<file path="src/rtl/conf_pkg.sv">
// Shared definitions for the shadowed configuration register file:
// default geometry, well-known register indices and the commit FSM states.
package conf_pkg;

  localparam int CONF_DATA_W   = 32;
  localparam int CONF_NUM_REGS = 32;
  localparam int CONF_ADDR_W   = 32;

  // Register indices consumed by the datapath
  localparam int IDX_MEMORY_POINTER_FC        = 0;
  localparam int IDX_FIRST_INDEX_FC_LOG       = 1;
  localparam int IDX_EXECUTION_FRAME_BY_FRAME = 2;

  typedef enum logic [1:0] {
    ST_IDLE = 2'd0,
    ST_WAIT = 2'd1,
    ST_COPY = 2'd2
  } commit_state_e;

endpackage

</file>
<file path="src/rtl/conf_commit_fsm.sv">
// Commit sequencer: holds a shadow->active copy request until the engine is
// idle, then issues a single-cycle copy enable. All outputs are registered.
module conf_commit_fsm
  import conf_pkg::*;
(
  input  logic clk,
  input  logic reset,
  input  logic i_commit_req,
  input  logic i_engine_busy,
  output logic o_copy_en,
  output logic o_commit_pending,
  output logic o_commit_done
);

  commit_state_e r_state;
  logic          r_copy_en;
  logic          r_commit_pending;
  logic          r_commit_done;

  // State transitions and registered outputs; requests in WAIT/COPY are absorbed
  always_ff @(posedge clk or negedge reset) begin
    if (!reset) begin
      r_state          <= ST_IDLE;
      r_copy_en        <= 1'b0;
      r_commit_pending <= 1'b0;
      r_commit_done    <= 1'b0;
    end else begin
      case (r_state)
        ST_IDLE: begin
          r_commit_done <= 1'b0;
          if (i_commit_req && i_engine_busy) begin
            r_state          <= ST_WAIT;
            r_copy_en        <= 1'b0;
            r_commit_pending <= 1'b1;
          end else if (i_commit_req) begin
            r_state          <= ST_COPY;
            r_copy_en        <= 1'b1;
            r_commit_pending <= 1'b0;
          end else begin
            r_state          <= ST_IDLE;
            r_copy_en        <= 1'b0;
            r_commit_pending <= 1'b0;
          end
        end
        ST_WAIT: begin
          r_commit_done <= 1'b0;
          if (!i_engine_busy) begin
            r_state          <= ST_COPY;
            r_copy_en        <= 1'b1;
            r_commit_pending <= 1'b0;
          end else begin
            r_state          <= ST_WAIT;
            r_copy_en        <= 1'b0;
            r_commit_pending <= 1'b1;
          end
        end
        ST_COPY: begin
          // Active bank loads on this edge, so done rises with the new values
          r_state          <= ST_IDLE;
          r_copy_en        <= 1'b0;
          r_commit_pending <= 1'b0;
          r_commit_done    <= 1'b1;
        end
        default: begin
          r_state          <= ST_IDLE;
          r_copy_en        <= 1'b0;
          r_commit_pending <= 1'b0;
          r_commit_done    <= 1'b0;
        end
      endcase
    end
  end

  assign o_copy_en        = r_copy_en;
  assign o_commit_pending = r_commit_pending;
  assign o_commit_done    = r_commit_done;

endmodule

</file>
<file path="src/rtl/conf_regfile_shadowed.sv">
// Shadowed configuration register file: host writes land in a shadow bank,
// a commit copies the whole shadow bank into the active bank while the
// engine is idle. Provides read-back of either bank, range checking and
// dirty/pending status.
module conf_regfile_shadowed
  import conf_pkg::*;
#(
  parameter  int DATA_W   = CONF_DATA_W,
  parameter  int NUM_REGS = CONF_NUM_REGS,
  parameter  int ADDR_W   = CONF_ADDR_W,
  localparam int IDX_W    = $clog2(NUM_REGS)
) (
  input  logic                       clk,
  input  logic                       reset,
  input  logic                       wr_en_ext,
  input  logic [ADDR_W-1:0]          wr_addr_ext,
  input  logic [DATA_W-1:0]          wr_data_ext,
  input  logic                       rd_en,
  input  logic [ADDR_W-1:0]          rd_addr,
  input  logic                       rd_bank,
  output logic [DATA_W-1:0]          rd_data,
  output logic                       rd_valid,
  input  logic                       commit_req,
  input  logic                       engine_busy,
  output logic                       commit_pending,
  output logic                       commit_done,
  output logic                       dirty,
  output logic                       addr_err,
  input  logic                       err_clr,
  output logic [NUM_REGS*DATA_W-1:0] active_regs
);

  // Range limit at full address width so high address bits cannot alias
  localparam logic [ADDR_W-1:0] NUM_REGS_A = ADDR_W'(NUM_REGS);

  logic [DATA_W-1:0] r_shadow [NUM_REGS];
  logic [DATA_W-1:0] r_active [NUM_REGS];
  logic [DATA_W-1:0] r_rd_data;
  logic              r_rd_valid;
  logic              r_dirty;
  logic              r_addr_err;

  logic              w_wr_ok;
  logic              w_rd_ok;
  logic              w_wr_hit;
  logic              w_err_new;
  logic              w_copy_en;
  logic [IDX_W-1:0]  w_wr_idx;
  logic [IDX_W-1:0]  w_rd_idx;
  logic [DATA_W-1:0] w_rd_word;

  assign w_wr_ok   = (wr_addr_ext < NUM_REGS_A);
  assign w_rd_ok   = (rd_addr < NUM_REGS_A);
  assign w_wr_hit  = wr_en_ext & w_wr_ok;
  assign w_err_new = (wr_en_ext & ~w_wr_ok) | (rd_en & ~w_rd_ok);
  assign w_wr_idx  = wr_addr_ext[IDX_W-1:0];
  assign w_rd_idx  = rd_addr[IDX_W-1:0];

  conf_commit_fsm u_commit_fsm (
    .clk              (clk),
    .reset            (reset),
    .i_commit_req     (commit_req),
    .i_engine_busy    (engine_busy),
    .o_copy_en        (w_copy_en),
    .o_commit_pending (commit_pending),
    .o_commit_done    (commit_done)
  );

  // Shadow bank: host writes, out-of-range writes are dropped
  always_ff @(posedge clk or negedge reset) begin
    if (!reset) begin
      for (int i = 0; i < NUM_REGS; i++) begin
        r_shadow[i] <= {DATA_W{1'b0}};
      end
    end else if (w_wr_hit) begin
      r_shadow[w_wr_idx] <= wr_data_ext;
    end
  end

  // Active bank: whole-bank copy from the pre-edge shadow contents
  always_ff @(posedge clk or negedge reset) begin
    if (!reset) begin
      for (int i = 0; i < NUM_REGS; i++) begin
        r_active[i] <= {DATA_W{1'b0}};
      end
    end else if (w_copy_en) begin
      for (int i = 0; i < NUM_REGS; i++) begin
        r_active[i] <= r_shadow[i];
      end
    end
  end

  // Dirty: a write always wins, so a write in the copy cycle keeps it set
  always_ff @(posedge clk or negedge reset) begin
    if (!reset) begin
      r_dirty <= 1'b0;
    end else if (w_wr_hit) begin
      r_dirty <= 1'b1;
    end else if (w_copy_en) begin
      r_dirty <= 1'b0;
    end
  end

  // Read-back source selection; out-of-range reads return zero
  always_comb begin
    w_rd_word = {DATA_W{1'b0}};
    if (!w_rd_ok) begin
      w_rd_word = {DATA_W{1'b0}};
    end else if (rd_bank) begin
      w_rd_word = r_active[w_rd_idx];
    end else begin
      w_rd_word = r_shadow[w_rd_idx];
    end
  end

  // Registered read-back; data holds when no read is requested
  always_ff @(posedge clk or negedge reset) begin
    if (!reset) begin
      r_rd_data  <= {DATA_W{1'b0}};
      r_rd_valid <= 1'b0;
    end else if (rd_en) begin
      r_rd_data  <= w_rd_word;
      r_rd_valid <= 1'b1;
    end else begin
      r_rd_valid <= 1'b0;
    end
  end

  // Sticky address error; a new error beats a simultaneous clear
  always_ff @(posedge clk or negedge reset) begin
    if (!reset) begin
      r_addr_err <= 1'b0;
    end else if (w_err_new) begin
      r_addr_err <= 1'b1;
    end else if (err_clr) begin
      r_addr_err <= 1'b0;
    end
  end

  assign rd_data  = r_rd_data;
  assign rd_valid = r_rd_valid;
  assign dirty    = r_dirty;
  assign addr_err = r_addr_err;

  for (genvar g = 0; g < NUM_REGS; g++) begin : g_flat
    assign active_regs[g*DATA_W +: DATA_W] = r_active[g];
  end

endmodule

</file>
<file path="config.mk">
export PLATFORM = asap7
export DESIGN_NAME = conf_regfile_shadowed
export DESIGN_NICKNAME = d
export VERILOG_FILES = /design/src/rtl/conf_pkg.sv /design/src/rtl/conf_commit_fsm.sv /design/src/rtl/conf_regfile_shadowed.sv
export SDC_FILE = /design/constraint.sdc
export NUM_CORES = 2
export LEC_CHECK = 0
export BUFFER_PORTS_ARGS = -buffer_cell BUFx2_ASAP7_75t_R
export CORE_ASPECT_RATIO = 1.5
export CORE_MARGIN = 1.2
export CORE_UTILIZATION = 50
export CORNER = WC
export CTS_CLUSTER_DIAMETER = 50
export CTS_CLUSTER_SIZE = 20
export DETAILED_ROUTE_END_ITERATION = 7
export MAX_ROUTING_LAYER = M5
export PLACE_DENSITY = 0.73
export SETUP_SLACK_MARGIN = 30.0
export SLEW_MARGIN = 10
export SYNTH_ARGS = -nofsm -noshare
export SYNTH_HDL_FRONTEND = slang
export SYNTH_SLANG_ARGS = --single-unit
</file>
<file path="constraint.sdc">
# times in ps, capacitances in fF
create_clock -name clk -period 560 [get_ports clk]
set_input_delay 84 -clock clk [delete_from_list [all_inputs] [get_ports clk]]
set_output_delay 84 -clock clk [all_outputs]
set_load 1 [all_outputs]
</file>
==> flow_metrics.env <==
export IMPL_grt_max_degree=79
export IMPL_fin_skew_ps=20.8
export IMPL_grt_pass1_vias=105000
export IMPL_synth_comb_area_leader="compound AO/OA/AOI/OAI gates"
export IMPL_crit_path_start_kind="primary input"
export IMPL_n_antenna_cell=0
export IMPL_synthDistinctLibCells=27
export IMPL_yosysSeqAreaShare=0.494
export IMPL_dieArea_um2=3480
export IMPL_dp_hpwl_um=47400
export IMPL_cts_repair_resized=0
export IMPL_slew_headroom=0.117
export IMPL_hp_class="in -> reg"
export IMPL_min_period_over_period=0.943
export IMPL_place_ws_ps=-105
export IMPL_fillers=17100
export IMPL_cts_sinks=2086
export IMPL_ir_drop_uv=3880
export IMPL_synth_xor_area_frac=0
export IMPL_dieWidth_um=48.6
export IMPL_status="finished, final reports clean"
export IMPL_synthTopCellsByArea="DFFASRHQNx1, NAND2x1, OA21x2"
export IMPL_post_route_min_period_ps=528
export IMPL_synth_avg_cell_area_um2=0.139
export IMPL_criticalPathCategory="in -> reg"
export IMPL_dpl_cell_area_um2=1820
export IMPL_cts_root_buf="BUFx16f"
export IMPL_drt_m2_wl_um=16300
export IMPL_nets=14800
export IMPL_final_area_um2=1870
export IMPL_p_per_area_nw_per_um2=3560
export IMPL_hold_ws_ps=29.3
export IMPL_ys_warn_count=1
export IMPL_synth_compound_area_share=0.226
export IMPL_cts_tree="done"
export IMPL_leakage_nw=21400
export IMPL_drc=0
export IMPL_hold_viol_final=0
export IMPL_io_buffer_count=1164
export IMPL_numCtsBuffers=114
export IMPL_io_pins=1165
export IMPL_vias_per_cell=8.41
export IMPL_place_congestion=0.768
export IMPL_drt_wirelength_per_cell_um=3.92
export IMPL_routed_wl_um=60300
export IMPL_required_ps=688
export IMPL_yosysTopAreaCellShare=0.494
export IMPL_finalPower_mw=6.66
export IMPL_setup_ws_ps=31.7
export IMPL_die_h_um=71.7
export IMPL_crit_path_end_kind="flip-flop"
export IMPL_netlist_instances=11500
export IMPL_grt_pass1_wl_um=80500
export IMPL_drt_initial_drc_count=3755
export IMPL_grt_overflow=0
export IMPL_tns_ps=0
export IMPL_clk_pin_slew_ps=22
export IMPL_synthAdderAreaFrac=0
export IMPL_rsz0062_at_grt="false"
export IMPL_core_area_um2=3180
export IMPL_crit_arrival_ps=656
export IMPL_htree_levels=3
export IMPL_rows=255
export IMPL_cts_hold_buf=32
export IMPL_initial_core_util=0.504
export IMPL_cts_buffer_depth=3
export IMPL_max_cap_violations=0
export IMPL_worst_pin_slew_ps=283
export IMPL_grt_use_total=0.261
export IMPL_clock_fmax_mhz=1890
export IMPL_route_vias_total=129000
export IMPL_yosys_area_share_simple=0.197
export IMPL_setup_viol=0
export IMPL_synth_seq_cells=2086
export IMPL_drt_pass1_iterations=6
export IMPL_clkLatencyLatePin_ps=157
export IMPL_drtAntennaViolNets=0
export IMPL_m3_length_um=30600
export IMPL_cts_setup_buffers=0
export IMPL_syn_area_um2=1600
export IMPL_slew_violations=0
export IMPL_area_growth_pct=17.0
export IMPL_drive_gt1_frac=0.327
export IMPL_worstPathMaxFanout=10
export IMPL_synth_area_leader_cell="DFFASRHQNx1"
export IMPL_wl_m4_um=10600
[kinds of logic (layout without fill, tap and decap cells)]
group,after synthesis,count (layout)
and+or+nand+nor,3541,3541
other,1,2086
DFF,2086,2086
buffers and inverters,2327,3513
AOI/OAI and AO/OA,3510,3510
[critical path: stages]
cell    delay [ps]
BUFx2           23
OR4x1           57
OR5x1           78
OR3x1           67
BUFx3           53
OR3x1           54
BUFx6f          42
NOR2x2          59
BUFx3           68
NOR2x1          22
AO21x1          36
[sequential cells by signal, summed over array words and instances (netlist names)]
signal and flops:
active_regs 1024, r_shadow 1024, rd_data 32, addr_err 1, dirty 1, rd_valid 1, u_commit_fsm.o_commit_done 1, u_commit_fsm.o_copy_en 1
u_commit_fsm.r_state 1
[path summary, 6_finish.rpt]
check / depth (start not counted) / to / slack, ps / from
min in group asynchronous: 4 / active_regs[942] / 52 / reset
worst max register to register: 7 / rd_data[8] / 45 / r_shadow[552]
worst min register to register: 2 / active_regs[181] / 95 / r_shadow[853]
worst max-delay path: 11 / r_shadow[314] / 32 / wr_addr_ext[12]
worst min-delay path: 3 / r_shadow[166] / 29 / wr_data_ext[6]
max in group asynchronous: 7 / r_shadow[881] / 170 / reset
[metrics by stage]
stage,utilization,std cells
after floorplan,-,13600
final,0.589,15400
after detailed placement,0.572,15200
after CTS,0.589,15400
after global placement,0.572,15200
after global routing,0.589,15400
[cell type report]
| cell class | instances | area [um2] | share of cell area |
|---|---|---|---|
| clock inverter | 2 | 0.335 | 0.000179 |
| sequential | 2086 | 791 | 0.423 |
| tap | 638 | 18.6 | 0.00994 |
| multi-input combinational | 7051 | 683 | 0.365 |
| clock buffer | 119 | 51.9 | 0.0278 |
| timing repair buffer | 2020 | 174 | 0.0931 |
| tie | 2086 | 91.2 | 0.0488 |
| inverter | 1372 | 60.2 | 0.0322 |
[placed cells by master (no fill, tap or decap), types with 2 or more instances in the layout]
cell type    count
NAND2x1       1914
AND2x2         157
OA211x2        895
AO21x1        1090
NAND2x2        110
NOR2x1         869
OA21x2        1412
AND4x1          32
NOR3x1           2
OR5x1            6
OR4x1          226
INVx4            5
BUFx24         118
INVx1         1366
NOR2x2          22
AND3x1          42
AOI21x1         40
BUFx12           3
AOI211x1        70
BUFx6f         276
BUFx2         1496
TIEHIx1       2086
OR2x2           74
NOR3x2           3
BUFx3          160
DFFASRHQNx1   2086
BUFx8            4
OR3x1           84
BUFx5           80
[power breakdown]
| group | switching (mW) | total, mW | internal, mW |
|---|---|---|---|
| clock network | 1.19 | 2.87 | 1.67 |
| logic | 0.577 | 0.821 | 0.230 |
| registers | 0.000829 | 2.97 | 2.96 |
[cell usage after synthesis]
master / count
AND2x2: 157
AND3x1: 42
AND4x1: 32
AO21x1: 1090
AO221x1: 1
AO222x2: 1
AO22x1: 1
AOI211x1: 70
AOI21x1: 40
BUFx2: 852
BUFx3: 95
BUFx4f: 6
BUFx6f: 2
DFFASRHQNx1: 2086
INVx1: 1372
NAND2x1: 2024
NOR2x1: 869
NOR2x2: 22
NOR3x1: 2
NOR3x2: 3
OA211x2: 895
OA21x2: 1412
OR2x2: 74
OR3x1: 84
OR4x1: 226
OR5x1: 6
TIEHIx1: 1
[metal layers]
layer / global-route usage / part of all wire
M7: - / 0
M6: - / 0
M5: 0.0541 / 0.047
M4: 0.0755 / 0.17
M3: 0.431 / 0.51
M2: 0.418 / 0.27
Note: power is estimated with default switching activity, not from simulation.
